## src/rtl/mem_stage_controller_if.sv

```systemverilog
// Data-memory request/ready bus between the memory-stage controller
// (master) and the data memory (slave).
interface mem_stage_controller_if #(
  parameter int N = 32
) ();
  logic         Mem_req;
  logic         Mem_we;
  logic [N-1:0] Mem_addr;
  logic [N-1:0] Mem_wdata;
  logic [N-1:0] Mem_rdata;
  logic         Mem_ready;

  modport master (
    output Mem_req,
    output Mem_we,
    output Mem_addr,
    output Mem_wdata,
    input  Mem_rdata,
    input  Mem_ready
  );

  modport slave (
    input  Mem_req,
    input  Mem_we,
    input  Mem_addr,
    input  Mem_wdata,
    output Mem_rdata,
    output Mem_ready
  );
endinterface

```

## src/rtl/mem_stage_controller.sv

```systemverilog
// MEM-stage controller: PC ownership, branch/jump redirect with flush,
// and data-memory sequencing with stall on a ready handshake.
module mem_stage_controller #(
  parameter int           N        = 32,
  parameter logic [N-1:0] RESET_PC = N'(32'h0040_0000)
) (
  input  logic         clk,
  input  logic         reset,
  input  logic         Zero,
  input  logic [N-1:0] ALU_result,
  input  logic [N-1:0] Data_2,
  input  logic [N-1:0] Jump_address,
  input  logic [N-1:0] Branch_adress,
  input  logic [N-1:0] RA_address,
  input  logic         Jump,
  input  logic         BranchEQ,
  input  logic         BranchNE,
  input  logic         JR,
  input  logic         MemRead,
  input  logic         MemWrite,
  input  logic [N-1:0] PC_4_seq,
  output logic [N-1:0] PC,
  output logic         Flush,
  output logic         Stall,
  output logic [N-1:0] Read_data,
  output logic         Addr_error,
  output logic [15:0]  Taken_count,
  mem_stage_controller_if.master mem
);

  typedef enum logic [1:0] {
    RUN,
    MEM_WAIT,
    REDIRECT
  } state_e;

  state_e       state_q, state_d;
  logic [N-1:0] pc_q, pc_d;
  logic [N-1:0] rd_q, rd_d;
  logic         ae_q, ae_d;
  logic [15:0]  tc_q, tc_d;

  logic         access;
  logic         taken;
  logic         req;
  logic         stall;
  logic         redir;
  logic [N-1:0] target;

  always_ff @(posedge clk or negedge reset) begin
    if (!reset) begin
      state_q <= RUN;
      pc_q    <= RESET_PC;
      rd_q    <= '0;
      ae_q    <= 1'b0;
      tc_q    <= '0;
    end else begin
      state_q <= state_d;
      pc_q    <= pc_d;
      rd_q    <= rd_d;
      ae_q    <= ae_d;
      tc_q    <= tc_d;
    end
  end

  always_comb begin
    access = MemRead | MemWrite;
    taken  = JR | Jump | (BranchEQ & Zero)
           | (BranchNE & ~Zero);
    // Gating with reset drops the request the moment reset asserts
    req    = reset & access & (state_q != REDIRECT);
    stall  = req & ~mem.Mem_ready;
    redir  = reset & taken & ~stall
           & (state_q != REDIRECT);

    target = Branch_adress;
    priority case (1'b1)
      JR:      target = RA_address;
      Jump:    target = Jump_address;
      default: target = Branch_adress;
    endcase

    state_d = state_q;
    pc_d    = pc_q;
    rd_d    = rd_q;
    ae_d    = ae_q;
    tc_d    = tc_q;

    unique case (state_q)
      RUN, MEM_WAIT: begin
        if (stall) begin
          state_d = MEM_WAIT;
        end else if (redir) begin
          state_d = REDIRECT;
          pc_d    = target;
        end else begin
          state_d = RUN;
          pc_d    = PC_4_seq;
        end
      end
      REDIRECT: begin
        state_d = RUN;
        pc_d    = PC_4_seq;
      end
      default: begin
        state_d = RUN;
      end
    endcase

    if (req & mem.Mem_ready & MemRead)
      rd_d = mem.Mem_rdata;
    if (req & (ALU_result[1:0] != 2'b00))
      ae_d = 1'b1;
    if (redir & (tc_q != 16'hFFFF))
      tc_d = tc_q + 16'd1;
  end

  assign mem.Mem_req   = req;
  assign mem.Mem_we    = req & MemWrite;
  assign mem.Mem_addr  = {ALU_result[N-1:2], 2'b00};
  assign mem.Mem_wdata = Data_2;

  assign PC          = pc_q;
  assign Flush       = redir;
  assign Stall       = stall;
  assign Read_data   = rd_q;
  assign Addr_error  = ae_q;
  assign Taken_count = tc_q;

endmodule

```

## src/flat_wrapper.sv

```systemverilog
// flat-port wrapper written by rule: the top's interface ports become plain ports
module mem_stage_controller_flat 
#(
  parameter int           N        = 32,
  parameter logic [N-1:0] RESET_PC = N'(32'h0040_0000)
)
  (clk, reset, Zero, ALU_result, Data_2, Jump_address, Branch_adress, RA_address, Jump, BranchEQ, BranchNE, JR, MemRead, MemWrite, PC_4_seq, PC, Flush, Stall, Read_data, Addr_error, Taken_count, mem_Mem_req, mem_Mem_we, mem_Mem_addr, mem_Mem_wdata, mem_Mem_rdata, mem_Mem_ready);
  mem_stage_controller_if #(.N(N)) mem_i ();
  input  logic clk;
  input  logic reset;
  input  logic Zero;
  input  logic [N-1:0] ALU_result;
  input  logic [N-1:0] Data_2;
  input  logic [N-1:0] Jump_address;
  input  logic [N-1:0] Branch_adress;
  input  logic [N-1:0] RA_address;
  input  logic Jump;
  input  logic BranchEQ;
  input  logic BranchNE;
  input  logic JR;
  input  logic MemRead;
  input  logic MemWrite;
  input  logic [N-1:0] PC_4_seq;
  output logic [N-1:0] PC;
  output logic Flush;
  output logic Stall;
  output logic [N-1:0] Read_data;
  output logic Addr_error;
  output logic [15:0] Taken_count;
  output wire logic [$bits(mem_i.Mem_req)-1:0] mem_Mem_req;
  output wire logic [$bits(mem_i.Mem_we)-1:0] mem_Mem_we;
  output wire logic [$bits(mem_i.Mem_addr)-1:0] mem_Mem_addr;
  output wire logic [$bits(mem_i.Mem_wdata)-1:0] mem_Mem_wdata;
  input wire logic [$bits(mem_i.Mem_rdata)-1:0] mem_Mem_rdata;
  input wire logic [$bits(mem_i.Mem_ready)-1:0] mem_Mem_ready;
  assign mem_Mem_req = mem_i.Mem_req;
  assign mem_Mem_we = mem_i.Mem_we;
  assign mem_Mem_addr = mem_i.Mem_addr;
  assign mem_Mem_wdata = mem_i.Mem_wdata;
  assign mem_i.Mem_rdata = mem_Mem_rdata;
  assign mem_i.Mem_ready = mem_Mem_ready;
  mem_stage_controller #(.N(N), .RESET_PC(RESET_PC)) u_core (.clk(clk), .reset(reset), .Zero(Zero), .ALU_result(ALU_result), .Data_2(Data_2), .Jump_address(Jump_address), .Branch_adress(Branch_adress), .RA_address(RA_address), .Jump(Jump), .BranchEQ(BranchEQ), .BranchNE(BranchNE), .JR(JR), .MemRead(MemRead), .MemWrite(MemWrite), .PC_4_seq(PC_4_seq), .PC(PC), .Flush(Flush), .Stall(Stall), .Read_data(Read_data), .Addr_error(Addr_error), .Taken_count(Taken_count), .mem(mem_i));
endmodule
```

## config.mk

```make
export PLATFORM = ihp-sg13g2
export DESIGN_NAME = mem_stage_controller_flat
export DESIGN_NICKNAME = d
export VERILOG_FILES = /design/src/rtl/mem_stage_controller_if.sv /design/src/rtl/mem_stage_controller.sv /design/src/flat_wrapper.sv
export SDC_FILE = /design/constraint.sdc
export NUM_CORES = 1
export LEC_CHECK = 0
export BUFFER_PORTS_ARGS = -buffer_cell sg13g2_buf_4
export CAP_MARGIN = 5
export CORE_MARGIN = 20
export CORE_UTILIZATION = 44
export CTS_BUF_LIST = sg13g2_buf_8
export DETAILED_ROUTE_END_ITERATION = 16
export GPL_TIMING_DRIVEN = 1
export PLACE_DENSITY = 0.84
export SLEW_MARGIN = 25
export SYNTH_ARGS = -nofsm -noshare
export SYNTH_HDL_FRONTEND = slang
export SYNTH_SLANG_ARGS = --single-unit
```

## constraint.sdc

```tcl
create_clock -name clk -period 1.72 [get_ports clk]
set_input_delay 0.43 -clock clk [delete_from_list [all_inputs] [get_ports clk]]
set_output_delay 0.43 -clock clk [all_outputs]
set_load 0.03 [all_outputs]
```

=== Word level (Yosys, flattened, before mapping) ===
Index checks and enable logic that the tools add are counted.

* Output and inout bits: 149
* Register bits: 83

* $add $sub $neg: 1
* Mux-type cells: 8
* Bitwise logic cells: 20
* Reductions and logical operators: 5
* Eq/ne operators: 5

{| class="wikitable"
|+ Operators by type and width
! operator !! number
|-
| $mux 32 || 4
|-
| $pmux 32 s2 || 1
|-
| $add 16x1->16 const B || 1
|-
| $ne 16x16->1 const B || 1
|-
| $and 1x1->1 || 13
|-
| $mux 2 || 3
|-
| $ne 2x2->1 const B || 2
|-
| $or 1x1->1 || 4
|-
| $reduce_bool 2->1 || 2
|-
| $not 1->1 || 3
|-
| $eq 2x1->1 const B || 1
|-
| $eq 2x2->1 const B || 1
|-
| $logic_not 2->1 || 1
|-
| $reduce_and 2->1 || 1
|-
| $reduce_or 2->1 || 1
|}

=== Longest topological paths before layout ===
Gate-level depths: netlist (run 1).

* Word-level depth: 10
* Gate-level depth with buffers: 9
* Depth with buffers taken out: 6

=== Worst setup path after synthesis (run 1) ===
OpenSTA, ideal clock, no wires.

* Path kind: input port to output port
* Start point: input port reset
* End point: output port Stall
* Buffers on the path: 0
* Data required time: 1.290 ns
* Slack: 0.094 ns
* Stages: 4
* Arrival time: 1.196 ns
* Cells stage by stage: inv_1 a21oi_1 nor2b_1 nor2b_1

* Longest elaborated chain between the ends: 3

{| class="wikitable"
|+ RTL lines
! what !! RTL line !! text
|-
| from (decl) || flat_wrapper.sv:10 || <nowiki>input logic reset;</nowiki>
|-
| $and 1x1->1 (2 in series) || mem_stage_controller.sv:71 || <nowiki>req = reset & access & (state_q != REDIRECT);</nowiki>
|-
| named net mem_Mem_req || flat_wrapper.sv:30 || <nowiki>output wire logic [$bits(mem_i.Mem_req)-1:0] mem_Mem_req;</nowiki>
|-
| $and 1x1->1 || mem_stage_controller.sv:72 || <nowiki>stall = req & ~mem.Mem_ready;</nowiki>
|-
| to (decl) || flat_wrapper.sv:26 || <nowiki>output logic Stall;</nowiki>
|}

The timed path passes the listed nets, and every way through them passes these cells.

=== Worst setup path after layout (run 1) ===
* Start point: input port reset
* End point: output port Stall

* Longest elaborated chain between the ends: 3

{| class="wikitable"
|+ RTL lines
! what !! RTL line
|-
| $and 1x1->1 (2 in series) || mem_stage_controller.sv:71
|-
| $and 1x1->1 || mem_stage_controller.sv:72
|}

Every way passes these cells.

==> impl_results.html, run 1 <==
<table>
<tr><th>Metric</th><th>Value</th></tr>
<tr><th colspan="2">Global route</th></tr>
<tr><td>Number of global-route vias before repair</td><td>4484</td></tr>
<tr><td>Largest net degree at the start of global routing</td><td>17</td></tr>
<tr><td>Total gr overflow</td><td>0</td></tr>
<tr><td>Antenna violations before repair</td><td>0</td></tr>
<tr><td>All-Layer GR Usage</td><td>10.5%</td></tr>
<tr><td>Wire length of the first global-routing pass</td><td>36000 microns</td></tr>
<tr><th colspan="2">CTS</th></tr>
<tr><td>Clock slew seen by the registers of the worst setup and hold paths</td><td>0.03 ns</td></tr>
<tr><td>Clock tree from TritonCTS</td><td>done</td></tr>
<tr><td>Buffer cell driving the clock tree root</td><td>sg13g2_buf_8</td></tr>
<tr><td>Maximum level of the CTS H-tree</td><td>4</td></tr>
<tr><td>Clock network latency to the later pin of the worst-skew pair</td><td>0.23 ns</td></tr>
<tr><td>Maximum clock path buffer count</td><td>2</td></tr>
<tr><td>Number of sinks driven by the clock tree</td><td>83</td></tr>
<tr><td>Num CTS Buffers</td><td>17</td></tr>
<tr><th colspan="2">Status</th></tr>
<tr><td>Violations in the final reports</td><td>max-fanout violations</td></tr>
<tr><td>Run status</td><td>finished with violations</td></tr>
<tr><th colspan="2">Worst hold path</th></tr>
<tr><td>Worst Hold Launch</td><td>u_core.state_q[1]</td></tr>
<tr><td>Worst hold stages</td><td>1</td></tr>
<tr><td>Hold EP</td><td>u_core.state_q[1]</td></tr>
<tr><td>Hold/Removal Path Class</td><td>flip-flop to flip-flop</td></tr>
<tr><th colspan="2">Placement</th></tr>
<tr><td>Half-perimeter wire length after detailed placement</td><td>21500 microns</td></tr>
<tr><td>Setup slack after placement</td><td>0.0236 ns</td></tr>
<tr><td>Weighted congestion reported at the end of routability-driven placement</td><td>0.585</td></tr>
<tr><td>Buffers on Ports</td><td>256</td></tr>
<tr><th colspan="2">Power and ir drop</th></tr>
<tr><td>Highest ir drop seen on vdd</td><td>21.5 mV</td></tr>
<tr><td>Part of the power in the clock network</td><td>20.6%</td></tr>
<tr><td>Internal power consumption</td><td>4.63 mW</td></tr>
<tr><td>Ratio of total power to cell area</td><td>492 mW/mm^2</td></tr>
<tr><td>Leak pwr</td><td>530 nW</td></tr>
<tr><td>Switching power</td><td>1.49 mW</td></tr>
<tr><td>Combinational group share of total power</td><td>26.6%</td></tr>
<tr><td>Sequential share of power</td><td>52.8%</td></tr>
<tr><td>Switch share</td><td>24.3%</td></tr>
<tr><th colspan="2">Cells and area</th></tr>
<tr><td>Antenna diode count</td><td>0</td></tr>
<tr><td>Fin nets</td><td>948</td></tr>
<tr><td>Share of final-layout standard cells stronger than drive strength 1</td><td>40.3%</td></tr>
<tr><td>Area growth from synthesis to layout</td><td>46.2%</td></tr>
<tr><th colspan="2">Timing</th></tr>
<tr><td>Final setup viols</td><td>0</td></tr>
<tr><td>Setup repair after global routing missed its margin</td><td>false</td></tr>
<tr><td>Fin Clk Skew</td><td>0.00351 ns</td></tr>
<tr><td>Final number of max-transition violations</td><td>0</td></tr>
<tr><td>Highest clock rate</td><td>634 MHz</td></tr>
<tr><td>Final worst hold slack</td><td>0.288 ns</td></tr>
<tr><td>Post-route fraction of the period consumed by the critical path</td><td>91.7%</td></tr>
<tr><td>Count of endpoints failing hold in the final timing report</td><td>0</td></tr>
<tr><td>Worst setup slack after layout</td><td>0.143 ns</td></tr>
<tr><td>Max transition margin</td><td>88.4%</td></tr>
<tr><td>Final sum of negative setup slack</td><td>0 ns</td></tr>
<tr><td>Final Critical Period</td><td>1.58 ns</td></tr>
<tr><td>Worst Tran Pin Value</td><td>0.290 ns</td></tr>
<tr><td>Max-fanout violation count</td><td>1</td></tr>
<tr><th colspan="2">Drt</th></tr>
<tr><td>Drt first pass iters</td><td>4</td></tr>
<tr><td>Number of antenna-violating nets in the routed design</td><td>0</td></tr>
<tr><td>Wire length on Metal3</td><td>11400 microns</td></tr>
<tr><td>DRC violation count after routing</td><td>0</td></tr>
<tr><td>Via Count</td><td>4211</td></tr>
<tr><td>Final wirelength</td><td>25000 microns</td></tr>
<tr><td>Iter 0 DRT Violations</td><td>157</td></tr>
<tr><td>Routed wire length on Metal4</td><td>1150 microns</td></tr>
<tr><td>WL/cell</td><td>34.4 microns</td></tr>
<tr><td>Routed Metal2 length</td><td>12400 microns</td></tr>
<tr><td>Avg Vias per Cell</td><td>5.81</td></tr>
<tr><th colspan="2">Setup path</th></tr>
<tr><td>Kind of end point of the critical path</td><td>primary output</td></tr>
<tr><td>Worst setup slack for register-to-register paths</td><td>0.34 ns</td></tr>
<tr><td>Largest driver fanout on the critical path</td><td>3</td></tr>
<tr><td>Number of cell instances on the worst register-to-register path</td><td>5</td></tr>
<tr><td>Critical Path Start Type</td><td>input pin</td></tr>
<tr><td>FF-to-FF End</td><td>u_core.Taken_count[6]</td></tr>
<tr><td>Path type of the worst setup path</td><td>input pin to primary output</td></tr>
<tr><td>Critical path origin</td><td>reset</td></tr>
<tr><td>Data arrival at the endpoint of the critical path</td><td>1.15 ns</td></tr>
<tr><td>Required time worst endpoint</td><td>1.29 ns</td></tr>
<tr><td>Crit Reg-Reg Startpoint</td><td>u_core.Taken_count[10]</td></tr>
<tr><th colspan="2">Floorplan</th></tr>
<tr><td>Die footprint</td><td>0.0321 sq mm</td></tr>
<tr><td>Y dimension of the die</td><td>179 microns</td></tr>
<tr><td>Tap cells</td><td>0</td></tr>
<tr><td>Overall die width</td><td>179 microns</td></tr>
<tr><td>Standard-cell rows</td><td>36</td></tr>
<tr><td>Initial core utilization</td><td>45.1%</td></tr>
<tr><td>Number of ports placed on the die boundary</td><td>383</td></tr>
<tr><td>Core outline area</td><td>0.0189 sq mm</td></tr>
<tr><th colspan="2">Synth</th></tr>
<tr><td>Largest cells by area after synthesis</td><td>sg13g2_dfrbpq_1 48%, sg13g2_mux2_1 21%, sg13g2_buf_1 7.0%</td></tr>
<tr><td>Distinct cells, synth</td><td>31</td></tr>
<tr><td>Number of warning messages in the yosys log</td><td>1</td></tr>
<tr><td>Largest area contributor in the synthesized netlist</td><td>sg13g2_dfrbpq_1</td></tr>
<tr><td>Seq cells post-synth</td><td>83</td></tr>
<tr><td>Synthesized area divided by synthesized cell count</td><td>17.8 sq um</td></tr>
<tr><td>Post-Syn Instances</td><td>478</td></tr>
<tr><td>Seq/Total Area, Yosys</td><td>47.8%</td></tr>
<tr><td>Area share of the leading cell type in the synthesized netlist</td><td>47.8%</td></tr>
<tr><td>Mapped Area</td><td>0.00851 sq mm</td></tr>
<tr><th colspan="2">Run</th></tr>
<tr><td>Number of maximum-capacitance constraint violations</td><td>0</td></tr>
</table>
[per-stage QoR]
step / total power, mW / cells / instance area [sq um] / util (%)
4_1_cts: 6.16 / 723 / 12400 / 65.8
5_1_grt: 6.34 / 725 / 12400 / 65.9
3_5_place_dp: 4.88 / 693 / 11900 / 63.3
3_3_place_gp: 4.83 / 693 / 11900 / 63.3
2_1_floorplan: 4.10 / 479 / 8520 / -
6_report: 6.12 / 725 / 12400 / 65.9
[cells in the final DEF (no fill, tap or decap), types with 2 or more instances in the layout]
cell,instances
sg13g2_nor2_1,3
sg13g2_nand3_1,7
sg13g2_nor3_1,3
sg13g2_buf_2,2
sg13g2_buf_1,43
sg13g2_dfrbpq_1,83
sg13g2_a21oi_1,37
sg13g2_xor2_1,4
sg13g2_a21o_1,2
sg13g2_nor4_2,5
sg13g2_xnor2_1,3
sg13g2_mux2_1,100
sg13g2_nand4_1,5
sg13g2_nand2b_1,2
sg13g2_o21ai_1,36
sg13g2_nor4_1,3
sg13g2_inv_1,20
sg13g2_buf_8,23
sg13g2_or2_1,3
sg13g2_nor2b_1,35
sg13g2_tielo,2
sg13g2_buf_4,258
sg13g2_nand2_1,39
[Yosys cell counts]
library cell	instances
sg13g2_a21o_1	2
sg13g2_tielo	1
sg13g2_and2_2	1
sg13g2_nor4_1	3
sg13g2_buf_1	82
sg13g2_nand2b_1	2
sg13g2_xnor2_1	3
sg13g2_buf_16	1
sg13g2_buf_4	1
sg13g2_nand3_1	7
sg13g2_buf_8	2
sg13g2_inv_4	1
sg13g2_xor2_1	4
sg13g2_nor2_2	1
sg13g2_buf_2	7
sg13g2_or2_1	3
sg13g2_and3_1	1
sg13g2_nor4_2	5
sg13g2_o21ai_1	36
sg13g2_mux2_1	100
sg13g2_nor2_1	3
sg13g2_nor3_1	3
sg13g2_and2_1	1
sg13g2_inv_1	7
sg13g2_a21oi_1	37
sg13g2_nor2b_1	35
sg13g2_nand2_2	1
sg13g2_or3_1	1
sg13g2_dfrbpq_1	83
sg13g2_nand2_1	39
sg13g2_nand4_1	5
[power by group through the flow]
stage          combinational [mW]  clock [mW]  sequential, mW
2_1_floorplan               0.572           0            3.53
3_3_place_gp                 1.60           0            3.23
3_5_place_dp                 1.63           0            3.25
4_1_cts                      1.64        1.29            3.24
5_1_grt                      1.72        1.35            3.26
6_report                     1.63        1.26            3.23
[per-layer routing]
layer | vias up | GRT usage (%) | part of all wire (%)
Metal1 | 2125 | - | -
Metal2 | 1928 | 25.6 | 50
Metal3 | 158 | 16.2 | 46
Metal4 | 0 | 1.24 | 4.6
Metal5 | - | 0 | 0
[worst max-delay path, stage by stage]
cell            delay [ns]
sg13g2_buf_4          0.07
sg13g2_inv_1          0.04
sg13g2_a21oi_1        0.09
sg13g2_buf_1          0.12
sg13g2_nor2b_1        0.14
sg13g2_nor2b_1        0.13
sg13g2_buf_4          0.12
[final cells by class]
cell class,instances,area [sq um]
clock buffer,17,401
clock inverter,13,70.8
fill,867,6430
inverter,8,49.0
multi-input combinational,293,3630
sequential,83,4070
tie,2,14.5
timing repair buffer,309,4220
[logic make-up after synthesis]
| logic type | synth area share [%] |
|---|---|
| xor+xnor | 1.19 |
| buf+inv | 9.57 |
| flops | 47.8 |
| mux | 21.3 |
| simple gates | 12.0 |
| compound gates | 8.08 |
| other cells | 0.0853 |
[sequential cells by signal, indices dropped and copies added (netlist names)]
register            count
u_core.PC              32
u_core.Taken_count     16
u_core.Addr_error       1
u_core.state_q          2
u_core.Read_data       32
[worst max-delay path by stage]
stage                                  endpoint  slack, ns  depth (start not counted)
after detailed placement  u_core.Taken_count[7]       0.02                          8
after global routing                      Stall       0.07                          7
final                                     Stall       0.14                          7
after global placement    u_core.Taken_count[7]        0.1                          8
after CTS                                 Flush       0.11                          6
after floorplan                           Stall       0.09                          4
[what timing repair did]
item,CTS,global route
endpoints found under the setup margin,0,1
resized for setup,0,0
setup buffers,0,2
hold buffers,0,0
Power figures use the tool's default switching activity.
==> inputs of run 2 (changes only) <==
--- a/config.mk
+++ b/config.mk
@@ -6,13 +6,14 @@
 export NUM_CORES = 1
 export LEC_CHECK = 0
 export BUFFER_PORTS_ARGS = -buffer_cell sg13g2_buf_4
-export CAP_MARGIN = 5
+export CAP_MARGIN = 20
 export CORE_MARGIN = 20
-export CORE_UTILIZATION = 44
-export CTS_BUF_LIST = sg13g2_buf_8
+export CORE_UTILIZATION = 43
+export CTS_BUF_LIST = sg13g2_buf_4 sg13g2_buf_8 sg13g2_buf_16
 export DETAILED_ROUTE_END_ITERATION = 16
 export GPL_TIMING_DRIVEN = 1
-export PLACE_DENSITY = 0.84
+export PLACE_DENSITY = 0.82
+export RECOVER_POWER = 100
 export SLEW_MARGIN = 25
 export SYNTH_ARGS = -nofsm -noshare
 export SYNTH_HDL_FRONTEND = slang
==> impl_results.html, run 2 (synthesized netlist as in run 1, its figures left out) <==
<table>
<tr><th>Metric</th><th>Value</th></tr>
<tr><th colspan="2">Global route</th></tr>
<tr><td>Total gr overflow</td><td>0 (unchanged)</td></tr>
<tr><td>Largest net degree at the start of global routing</td><td>17 (unchanged)</td></tr>
<tr><td>Antenna violations before repair</td><td>0 (unchanged)</td></tr>
<tr><td>Wire length of the first global-routing pass</td><td>36500 microns (was 36000 microns)</td></tr>
<tr><td>All-Layer GR Usage</td><td>10.2% (was 10.5%)</td></tr>
<tr><td>Number of global-route vias before repair</td><td>4564 (was 4484)</td></tr>
<tr><th colspan="2">Setup path</th></tr>
<tr><td>Worst setup slack for register-to-register paths</td><td>0.24 ns (was 0.34 ns)</td></tr>
<tr><td>Critical path's top delay family</td><td>buffers and inverters (unchanged)</td></tr>
<tr><td>Chain of cells forming the critical path</td><td>buf_4 &gt; inv_1 &gt; a21oi_1 &gt; buf_1 &gt; nor2b_1 &gt; buf_1 &gt; buf_1 (was buf_4 &gt; inv_1 &gt; a21oi_1 &gt; buf_1 &gt; nor2b_1 &gt; nor2b_1 &gt; buf_4)</td></tr>
<tr><td>Critical Path Start Type</td><td>input pin (unchanged)</td></tr>
<tr><td>Path type of the worst setup path</td><td>input pin to primary output (unchanged)</td></tr>
<tr><td>FF-to-FF End</td><td>u_core.PC[17] (was u_core.Taken_count[6])</td></tr>
<tr><td>Kind of end point of the critical path</td><td>primary output (unchanged)</td></tr>
<tr><td>Buffering stage count on the worst path with inverters included</td><td>5 (was 4)</td></tr>
<tr><td>Largest driver fanout on the critical path</td><td>3 (unchanged)</td></tr>
<tr><td>Data arrival at the endpoint of the critical path</td><td>1.18 ns (was 1.15 ns)</td></tr>
<tr><td>Cell mode on critical path</td><td>sg13g2_buf_1</td></tr>
<tr><td>Stage delay of the slowest cell on the critical path</td><td>0.16 ns (was 0.14 ns)</td></tr>
<tr><td>Critical path origin</td><td>reset (unchanged)</td></tr>
<tr><td>Standard cell with the maximum stage delay on the critical path</td><td>sg13g2_nor2b_1 (unchanged)</td></tr>
<tr><td>Crit Reg-Reg Startpoint</td><td>u_core.state_q[0] (was u_core.Taken_count[10])</td></tr>
<tr><td>Number of cell instances on the worst register-to-register path</td><td>8 (was 5)</td></tr>
<tr><td>Required time worst endpoint</td><td>1.29 ns (about the same)</td></tr>
<tr><th colspan="2">CTS</th></tr>
<tr><td>Clock network latency to the later pin of the worst-skew pair</td><td>0.29 ns (was 0.23 ns)</td></tr>
<tr><td>Num CTS Buffers</td><td>17 (unchanged)</td></tr>
<tr><td>Cells resized by post-CTS repair</td><td>0 (unchanged)</td></tr>
<tr><td>Number of sinks driven by the clock tree</td><td>83 (unchanged)</td></tr>
<tr><td>Clock tree from TritonCTS</td><td>done (unchanged)</td></tr>
<tr><td>Clock slew seen by the registers of the worst setup and hold paths</td><td>0.03 ns (about the same)</td></tr>
<tr><td>Maximum clock path buffer count</td><td>2 (unchanged)</td></tr>
<tr><td>Maximum level of the CTS H-tree</td><td>4 (unchanged)</td></tr>
<tr><td>Count of buffers added by post-CTS timing repair for setup</td><td>0 (unchanged)</td></tr>
<tr><td>Buffer cell driving the clock tree root</td><td>sg13g2_buf_8 (unchanged)</td></tr>
<tr><td>Quantity of hold-fixing buffers added after cts</td><td>0 (unchanged)</td></tr>
<tr><th colspan="2">Worst hold path</th></tr>
<tr><td>Hold/Removal Path Class</td><td>flip-flop to flip-flop (unchanged)</td></tr>
<tr><td>Worst Hold Launch</td><td>u_core.Addr_error (was u_core.state_q[1])</td></tr>
<tr><td>Worst hold stages</td><td>1 (unchanged)</td></tr>
<tr><td>Hold EP</td><td>u_core.Addr_error (was u_core.state_q[1])</td></tr>
<tr><th colspan="2">Timing</th></tr>
<tr><td>Fin Clk Skew</td><td>0.0101 ns (was 0.00351 ns)</td></tr>
<tr><td>Final number of max-transition violations</td><td>0 (unchanged)</td></tr>
<tr><td>Final worst hold slack</td><td>0.286 ns (was 0.288 ns)</td></tr>
<tr><td>Max transition margin</td><td>88.3% (was 88.4%)</td></tr>
<tr><td>Post-route fraction of the period consumed by the critical path</td><td>93.6% (was 91.7%)</td></tr>
<tr><td>Final Critical Period</td><td>1.61 ns (was 1.58 ns)</td></tr>
<tr><td>Final sum of negative setup slack</td><td>0 ns (unchanged)</td></tr>
<tr><td>Worst Tran Pin Value</td><td>0.294 ns (was 0.290 ns)</td></tr>
<tr><td>Count of endpoints failing hold in the final timing report</td><td>0 (unchanged)</td></tr>
<tr><td>Final setup viols</td><td>0 (unchanged)</td></tr>
<tr><td>Max-fanout violation count</td><td>1 (unchanged)</td></tr>
<tr><td>Highest clock rate</td><td>621 MHz (was 634 MHz)</td></tr>
<tr><td>Setup repair after global routing missed its margin</td><td>false (unchanged)</td></tr>
<tr><th colspan="2">Floorplan</th></tr>
<tr><td>Initial core utilization</td><td>44.6% (was 45.1%)</td></tr>
<tr><td>Die footprint</td><td>0.0327 sq mm (was 0.0321 sq mm)</td></tr>
<tr><td>Number of ports placed on the die boundary</td><td>383 (unchanged)</td></tr>
<tr><td>Core outline area</td><td>0.0191 sq mm (was 0.0189 sq mm)</td></tr>
<tr><td>Y dimension of the die</td><td>181 microns (was 179 microns)</td></tr>
<tr><td>Standard-cell rows</td><td>36 (unchanged)</td></tr>
<tr><td>Overall die width</td><td>181 microns (was 179 microns)</td></tr>
<tr><td>Tap cells</td><td>0 (unchanged)</td></tr>
<tr><th colspan="2">Placement</th></tr>
<tr><td>Buffers on Ports</td><td>256 (unchanged)</td></tr>
<tr><td>Half-perimeter wire length after detailed placement</td><td>21100 microns (was 21500 microns)</td></tr>
<tr><td>Weighted congestion reported at the end of routability-driven placement</td><td>0.664 (was 0.585)</td></tr>
<tr><th colspan="2">Cells and area</th></tr>
<tr><td>Commonest cells after routing, fill and taps aside</td><td>173 x sg13g2_buf_4, 136 x sg13g2_buf_1, 100 x sg13g2_mux2_1 (was 258 x sg13g2_buf_4, 100 x sg13g2_mux2_1, 83 x sg13g2_dfrbpq_1)</td></tr>
<tr><td>Share of final-layout standard cells stronger than drive strength 1</td><td>27.0% (was 40.3%)</td></tr>
<tr><td>Area growth from synthesis to layout</td><td>42.2% (was 46.2%)</td></tr>
<tr><td>Antenna diode count</td><td>0 (unchanged)</td></tr>
<tr><td>Leading cell type in the layout, fill and taps excluded</td><td>sg13g2_buf_4 (unchanged)</td></tr>
<tr><td>Fin nets</td><td>953 (was 948)</td></tr>
<tr><th colspan="2">Drt</th></tr>
<tr><td>Routed wire length on Metal4</td><td>1000 microns (was 1150 microns)</td></tr>
<tr><td>Wire length on Metal3</td><td>11300 microns (was 11400 microns)</td></tr>
<tr><td>Drt first pass iters</td><td>4 (unchanged)</td></tr>
<tr><td>Iter 0 DRT Violations</td><td>194 (was 157)</td></tr>
<tr><td>Number of antenna-violating nets in the routed design</td><td>0 (unchanged)</td></tr>
<tr><td>Avg Vias per Cell</td><td>5.79 (was 5.81)</td></tr>
<tr><td>Via Count</td><td>4227 (was 4211)</td></tr>
<tr><td>WL/cell</td><td>33.8 microns (was 34.4 microns)</td></tr>
<tr><td>DRC violation count after routing</td><td>0 (unchanged)</td></tr>
<tr><td>Routed Metal2 length</td><td>12300 microns (was 12400 microns)</td></tr>
<tr><td>Final wirelength</td><td>24700 microns (was 25000 microns)</td></tr>
<tr><th colspan="2">Status</th></tr>
<tr><td>Violations in the final reports</td><td>max-fanout violations (unchanged)</td></tr>
<tr><td>Run status</td><td>finished with violations (unchanged)</td></tr>
<tr><th colspan="2">Power and ir drop</th></tr>
<tr><td>Highest ir drop seen on vdd</td><td>5.67 mV (was 21.5 mV)</td></tr>
<tr><td>Ratio of total power to cell area</td><td>549 mW/mm^2 (was 492 mW/mm^2)</td></tr>
<tr><td>Leak pwr</td><td>544 nW (was 530 nW)</td></tr>
<tr><td>Total design power</td><td>6.64 mW (was 6.12 mW)</td></tr>
<tr><th colspan="2">Run</th></tr>
<tr><td>Number of maximum-capacitance constraint violations</td><td>0 (unchanged)</td></tr>
</table>
[run 2: cell types whose count changed in the layout (fill, tap and decap cells not counted)]
cell,delta
sg13g2_and2_1,+1
sg13g2_nor2_2,-1
sg13g2_buf_8,-19
sg13g2_nor4_2,-5
sg13g2_nor2_1,+1
sg13g2_buf_4,-85
sg13g2_buf_16,+16
sg13g2_buf_1,+93
sg13g2_nor4_1,+5
sg13g2_and2_2,-1
[run 2: through the flow]
stage | setup slack, ns | util [%] | area, sq um | instances
final | 0.110 | 63.5 | 12100 | 730
after global routing | 0.0395 | 63.5 | 12100 | 730
after CTS | 0.135 | 67.2 | 12800 | 730
after detailed placement | 0.0939 | 62.9 | 12000 | 700
after global placement | 0.122 | 62.9 | 12000 | 700
after floorplan | 0.0939 | - | 8520 | 479
[run 2: how the worst max path moves through the flow]
stage,to,slack (ns),depth (start not counted)
global placement,u_core.PC[5],0.12,9
CTS,Stall,0.14,7
global route,u_core.PC[17],0.04,9
floorplan,Stall,0.09,4
finish,mem_Mem_req,0.11,7
detailed placement,u_core.PC[5],0.09,9
[run 2: area by class of cell]
| class | count | area [sq um] |
|---|---|---|
| clock buffers | 17 | 749 |
| flip-flops and latches | 83 | 4070 |
| tie cells | 2 | 14.5 |
| fillers | 957 | 6970 |
| clock inverters | 13 | 70.8 |
| repair buffers | 314 | 3590 |
| multi-input cells | 293 | 3570 |
| inverters | 8 | 49.0 |
[run 2: routing by layer]
| layer | vias to the layer above | track usage [%] | share of wire, % |
|---|---|---|---|
| Metal1 | 2136 | - | - |
| Metal2 | 1964 | 24.7 | 50 |
| Metal3 | 127 | 16.2 | 46 |
| Metal4 | 0 | 0.861 | 4.1 |
| Metal5 | - | 0 | 0 |
[run 2: where the power goes]
group | total [mW] | switching (mW) | internal, mW
Clock | 2.05 | 0.640 | 1.41
Combinational | 1.38 | 0.771 | 0.605
Sequential | 3.21 | 0.166 | 3.05
==> inputs of run 3 (changes only) <==
--- a/config.mk
+++ b/config.mk
@@ -9,7 +9,7 @@
 export CAP_MARGIN = 20
 export CORE_MARGIN = 20
 export CORE_UTILIZATION = 43
-export CTS_BUF_LIST = sg13g2_buf_4 sg13g2_buf_8 sg13g2_buf_16
+export CTS_BUF_LIST = sg13g2_buf_8 sg13g2_buf_16
 export DETAILED_ROUTE_END_ITERATION = 16
 export GPL_TIMING_DRIVEN = 1
 export PLACE_DENSITY = 0.82
==> constraint.sdc (replaced) <==
create_clock -name clk -period 1.7 [get_ports clk]
set_input_delay 0.425 -clock clk [delete_from_list [all_inputs] [get_ports clk]]
set_output_delay 0.425 -clock clk [all_outputs]
set_load 0.03 [all_outputs]
==> impl_results.html, run 3 (synthesized netlist as in run 1, its figures left out) <==
<table>
<tr><th>Metric</th><th>Value</th></tr>
<tr><th colspan="2">Status</th></tr>
<tr><td>Run status</td><td>finished with violations (unchanged)</td></tr>
<tr><td>Violations in the final reports</td><td>max-fanout violations (unchanged)</td></tr>
<tr><th colspan="2">Timing</th></tr>
<tr><td>Worst Tran Pin Value</td><td>0.280 ns (was 0.294 ns)</td></tr>
<tr><td>Final number of max-transition violations</td><td>0 (unchanged)</td></tr>
<tr><td>Final sum of negative setup slack</td><td>0 ns (unchanged)</td></tr>
<tr><td>Final setup viols</td><td>0 (unchanged)</td></tr>
<tr><td>Max transition margin</td><td>88.8% (was 88.3%)</td></tr>
<tr><td>Post-route fraction of the period consumed by the critical path</td><td>93.9%</td></tr>
<tr><td>Fin Clk Skew</td><td>0.0138 ns (was 0.0101 ns)</td></tr>
<tr><td>Max-fanout violation count</td><td>1 (unchanged)</td></tr>
<tr><td>Setup repair after global routing missed its margin</td><td>false (unchanged)</td></tr>
<tr><td>Count of endpoints failing hold in the final timing report</td><td>0 (unchanged)</td></tr>
<tr><td>Final Critical Period</td><td>1.60 ns</td></tr>
<tr><td>Highest clock rate</td><td>627 MHz</td></tr>
<tr><th colspan="2">Cells and area</th></tr>
<tr><td>Number of inserted filler cells in the final layout</td><td>928 (was 957)</td></tr>
<tr><td>Commonest cells after routing, fill and taps aside</td><td>171 x sg13g2_buf_4, 138 x sg13g2_buf_1, 100 x sg13g2_mux2_1 (was 173 x sg13g2_buf_4, 136 x sg13g2_buf_1, 100 x sg13g2_mux2_1)</td></tr>
<tr><td>Final std cell area, no fill</td><td>0.0121 sq mm (about the same)</td></tr>
<tr><td>Leading cell type in the layout, fill and taps excluded</td><td>sg13g2_buf_4 (unchanged)</td></tr>
<tr><td>Area growth from synthesis to layout</td><td>41.7% (was 42.2%)</td></tr>
<tr><td>Fin nets</td><td>952 (was 953)</td></tr>
<tr><td>Antenna diode count</td><td>0 (unchanged)</td></tr>
<tr><td>Share of final-layout standard cells stronger than drive strength 1</td><td>26.6% (was 27.0%)</td></tr>
<tr><th colspan="2">Floorplan</th></tr>
<tr><td>Core outline area</td><td>0.0191 sq mm (unchanged)</td></tr>
<tr><td>Overall die width</td><td>181 microns (unchanged)</td></tr>
<tr><td>Die footprint</td><td>0.0327 sq mm (unchanged)</td></tr>
<tr><td>Number of ports placed on the die boundary</td><td>383 (unchanged)</td></tr>
<tr><td>Y dimension of the die</td><td>181 microns (unchanged)</td></tr>
<tr><td>Tap cells</td><td>0 (unchanged)</td></tr>
<tr><td>Standard-cell rows</td><td>36 (unchanged)</td></tr>
<tr><td>Initial core utilization</td><td>44.6% (unchanged)</td></tr>
<tr><th colspan="2">Setup path</th></tr>
<tr><td>Data arrival at the endpoint of the critical path</td><td>1.17 ns (was 1.18 ns)</td></tr>
<tr><td>Crit Reg-Reg Startpoint</td><td>u_core.state_q[1] (was u_core.state_q[0])</td></tr>
<tr><td>Chain of cells forming the critical path</td><td>buf_4 &gt; inv_1 &gt; a21oi_1 &gt; buf_1 &gt; nor2b_1 &gt; nor2b_1 &gt; buf_2 (was buf_4 &gt; inv_1 &gt; a21oi_1 &gt; buf_1 &gt; nor2b_1 &gt; buf_1 &gt; buf_1)</td></tr>
<tr><td>Stage delay of the slowest cell on the critical path</td><td>0.14 ns (was 0.16 ns)</td></tr>
<tr><td>Critical Path Start Type</td><td>input pin (unchanged)</td></tr>
<tr><td>Critical path origin</td><td>reset (unchanged)</td></tr>
<tr><td>Cell mode on critical path</td><td>sg13g2_nor2b_1 (was sg13g2_buf_1)</td></tr>
<tr><td>Standard cell with the maximum stage delay on the critical path</td><td>sg13g2_buf_2 (was sg13g2_nor2b_1)</td></tr>
<tr><td>Largest driver fanout on the critical path</td><td>3 (unchanged)</td></tr>
<tr><td>Kind of end point of the critical path</td><td>primary output (unchanged)</td></tr>
<tr><td>Path type of the worst setup path</td><td>input pin to primary output (unchanged)</td></tr>
<tr><td>Required time worst endpoint</td><td>1.27 ns (was 1.29 ns)</td></tr>
<tr><th colspan="2">CTS</th></tr>
<tr><td>Number of sinks driven by the clock tree</td><td>83 (unchanged)</td></tr>
<tr><td>Buffer cell driving the clock tree root</td><td>sg13g2_buf_8 (unchanged)</td></tr>
<tr><td>Clock slew seen by the registers of the worst setup and hold paths</td><td>0.03 ns (about the same)</td></tr>
<tr><td>Clock tree from TritonCTS</td><td>done (unchanged)</td></tr>
<tr><td>Quantity of hold-fixing buffers added after cts</td><td>0 (unchanged)</td></tr>
<tr><td>Maximum level of the CTS H-tree</td><td>4 (unchanged)</td></tr>
<tr><td>Num CTS Buffers</td><td>17 (unchanged)</td></tr>
<tr><td>Cells resized by post-CTS repair</td><td>0 (unchanged)</td></tr>
<tr><td>Count of buffers added by post-CTS timing repair for setup</td><td>0 (unchanged)</td></tr>
<tr><td>Clock network latency to the later pin of the worst-skew pair</td><td>0.30 ns (was 0.29 ns)</td></tr>
<tr><td>Maximum clock path buffer count</td><td>2 (unchanged)</td></tr>
<tr><th colspan="2">Worst hold path</th></tr>
<tr><td>Hold/Removal Path Class</td><td>flip-flop to flip-flop (unchanged)</td></tr>
<tr><td>Worst Hold Launch</td><td>u_core.state_q[1] (was u_core.Addr_error)</td></tr>
<tr><th colspan="2">Run</th></tr>
<tr><td>Number of maximum-capacitance constraint violations</td><td>0 (unchanged)</td></tr>
<tr><th colspan="2">Drt</th></tr>
<tr><td>DRC violation count after routing</td><td>0 (unchanged)</td></tr>
<tr><td>Via Count</td><td>4244 (was 4227)</td></tr>
<tr><td>Avg Vias per Cell</td><td>5.82 (was 5.79)</td></tr>
<tr><td>Drt first pass iters</td><td>4 (unchanged)</td></tr>
<tr><td>Iter 0 DRT Violations</td><td>205 (was 194)</td></tr>
<tr><td>Final wirelength</td><td>24800 microns (was 24700 microns)</td></tr>
<tr><td>WL/cell</td><td>34.1 microns (was 33.8 microns)</td></tr>
<tr><td>Number of antenna-violating nets in the routed design</td><td>0 (unchanged)</td></tr>
<tr><th colspan="2">Global route</th></tr>
<tr><td>Global routing's busiest layer</td><td>Metal2 (unchanged)</td></tr>
<tr><td>Number of global-route vias before repair</td><td>4511 (was 4564)</td></tr>
<tr><td>Largest net degree at the start of global routing</td><td>17 (unchanged)</td></tr>
<tr><td>Metal4 global-route usage</td><td>1.18% (was 0.861%)</td></tr>
<tr><td>Wire length of the first global-routing pass</td><td>36400 microns (was 36500 microns)</td></tr>
<tr><td>Antenna violations before repair</td><td>0 (unchanged)</td></tr>
<tr><td>Total gr overflow</td><td>0 (unchanged)</td></tr>
<tr><td>Metal3 track demand over resource in global routing</td><td>16.4% (was 16.2%)</td></tr>
<tr><td>All-Layer GR Usage</td><td>10.1% (was 10.2%)</td></tr>
<tr><td>Global routing Metal2 resource utilization</td><td>23.8% (was 24.7%)</td></tr>
<tr><th colspan="2">Power and ir drop</th></tr>
<tr><td>Ratio of total power to cell area</td><td>557 mW/mm^2 (was 549 mW/mm^2)</td></tr>
<tr><td>Highest ir drop seen on vdd</td><td>12.4 mV (was 5.67 mV)</td></tr>
<tr><td>Leak pwr</td><td>551 nW (was 544 nW)</td></tr>
<tr><th colspan="2">Placement</th></tr>
<tr><td>Weighted congestion reported at the end of routability-driven placement</td><td>0.649 (was 0.664)</td></tr>
<tr><td>Area of placed instances</td><td>0.0120 sq mm (about the same)</td></tr>
<tr><td>Half-perimeter wire length after detailed placement</td><td>21200 microns (was 21100 microns)</td></tr>
<tr><td>Buffers on Ports</td><td>256 (unchanged)</td></tr>
</table>
run 3: final cells by class:
class,instances,area [sq um],area share (%)
Multi-Input combinational cell,293,3570,29.6
Sequential cell,83,4070,33.7
Clock inverter,13,70.8,0.587
Timing Repair Buffer,313,3550,29.4
Inverter,8,49.0,0.406
Tie cell,2,14.5,0.120
Clock buffer,17,749,6.21
run 3: routing by layer:
metal | wire length (microns) | part of all wire (%)
Metal2 | 12300 | 49
Metal3 | 11500 | 46
Metal4 | 1060 | 4.3
Metal5 | 2 | 0.0081
run 3: worst max-delay path, delay by kind of cell:
kind,cells,cell delay [ns]
simple gates,2,0.26
compound gates,1,0.10
buf+inv,4,0.39
run 3: per-stage QoR:
stage	instances	utilization [%]	setup WS [ns]	hold slack [ns]	power [mW]
after detailed placement	699	62.7	0.0301	0.288	4.93
final	729	63.3	0.104	0.295	6.72
after global routing	729	63.3	0.0415	0.281	6.95
after global placement	699	62.7	0.0690	0.277	4.89
after CTS	729	67.0	0.0991	0.300	7.04
after floorplan	479	-	0.0839	0.259	4.15
run 3: final timing paths:
path | end | slack, ns | cells past startpoint
max in group asynchronous | u_core.Read_data[12] | 0.37 | 5
worst min register to register | u_core.state_q[1] | 0.29 | 1
worst min-delay path | u_core.state_q[1] | 0.29 | 1
worst max-delay path | Stall | 0.10 | 7
min in group asynchronous | u_core.PC[23] | 0.50 | 2
worst max register to register | u_core.PC[28] | 0.28 | 7
run 3: report_power, final:
| group | switching, mW | internal, mW | total (mW) |
|---|---|---|---|
| Combinational | 0.776 | 0.607 | 1.38 |
| Sequential | 0.167 | 3.08 | 3.25 |
| Clock | 0.659 | 1.43 | 2.09 |
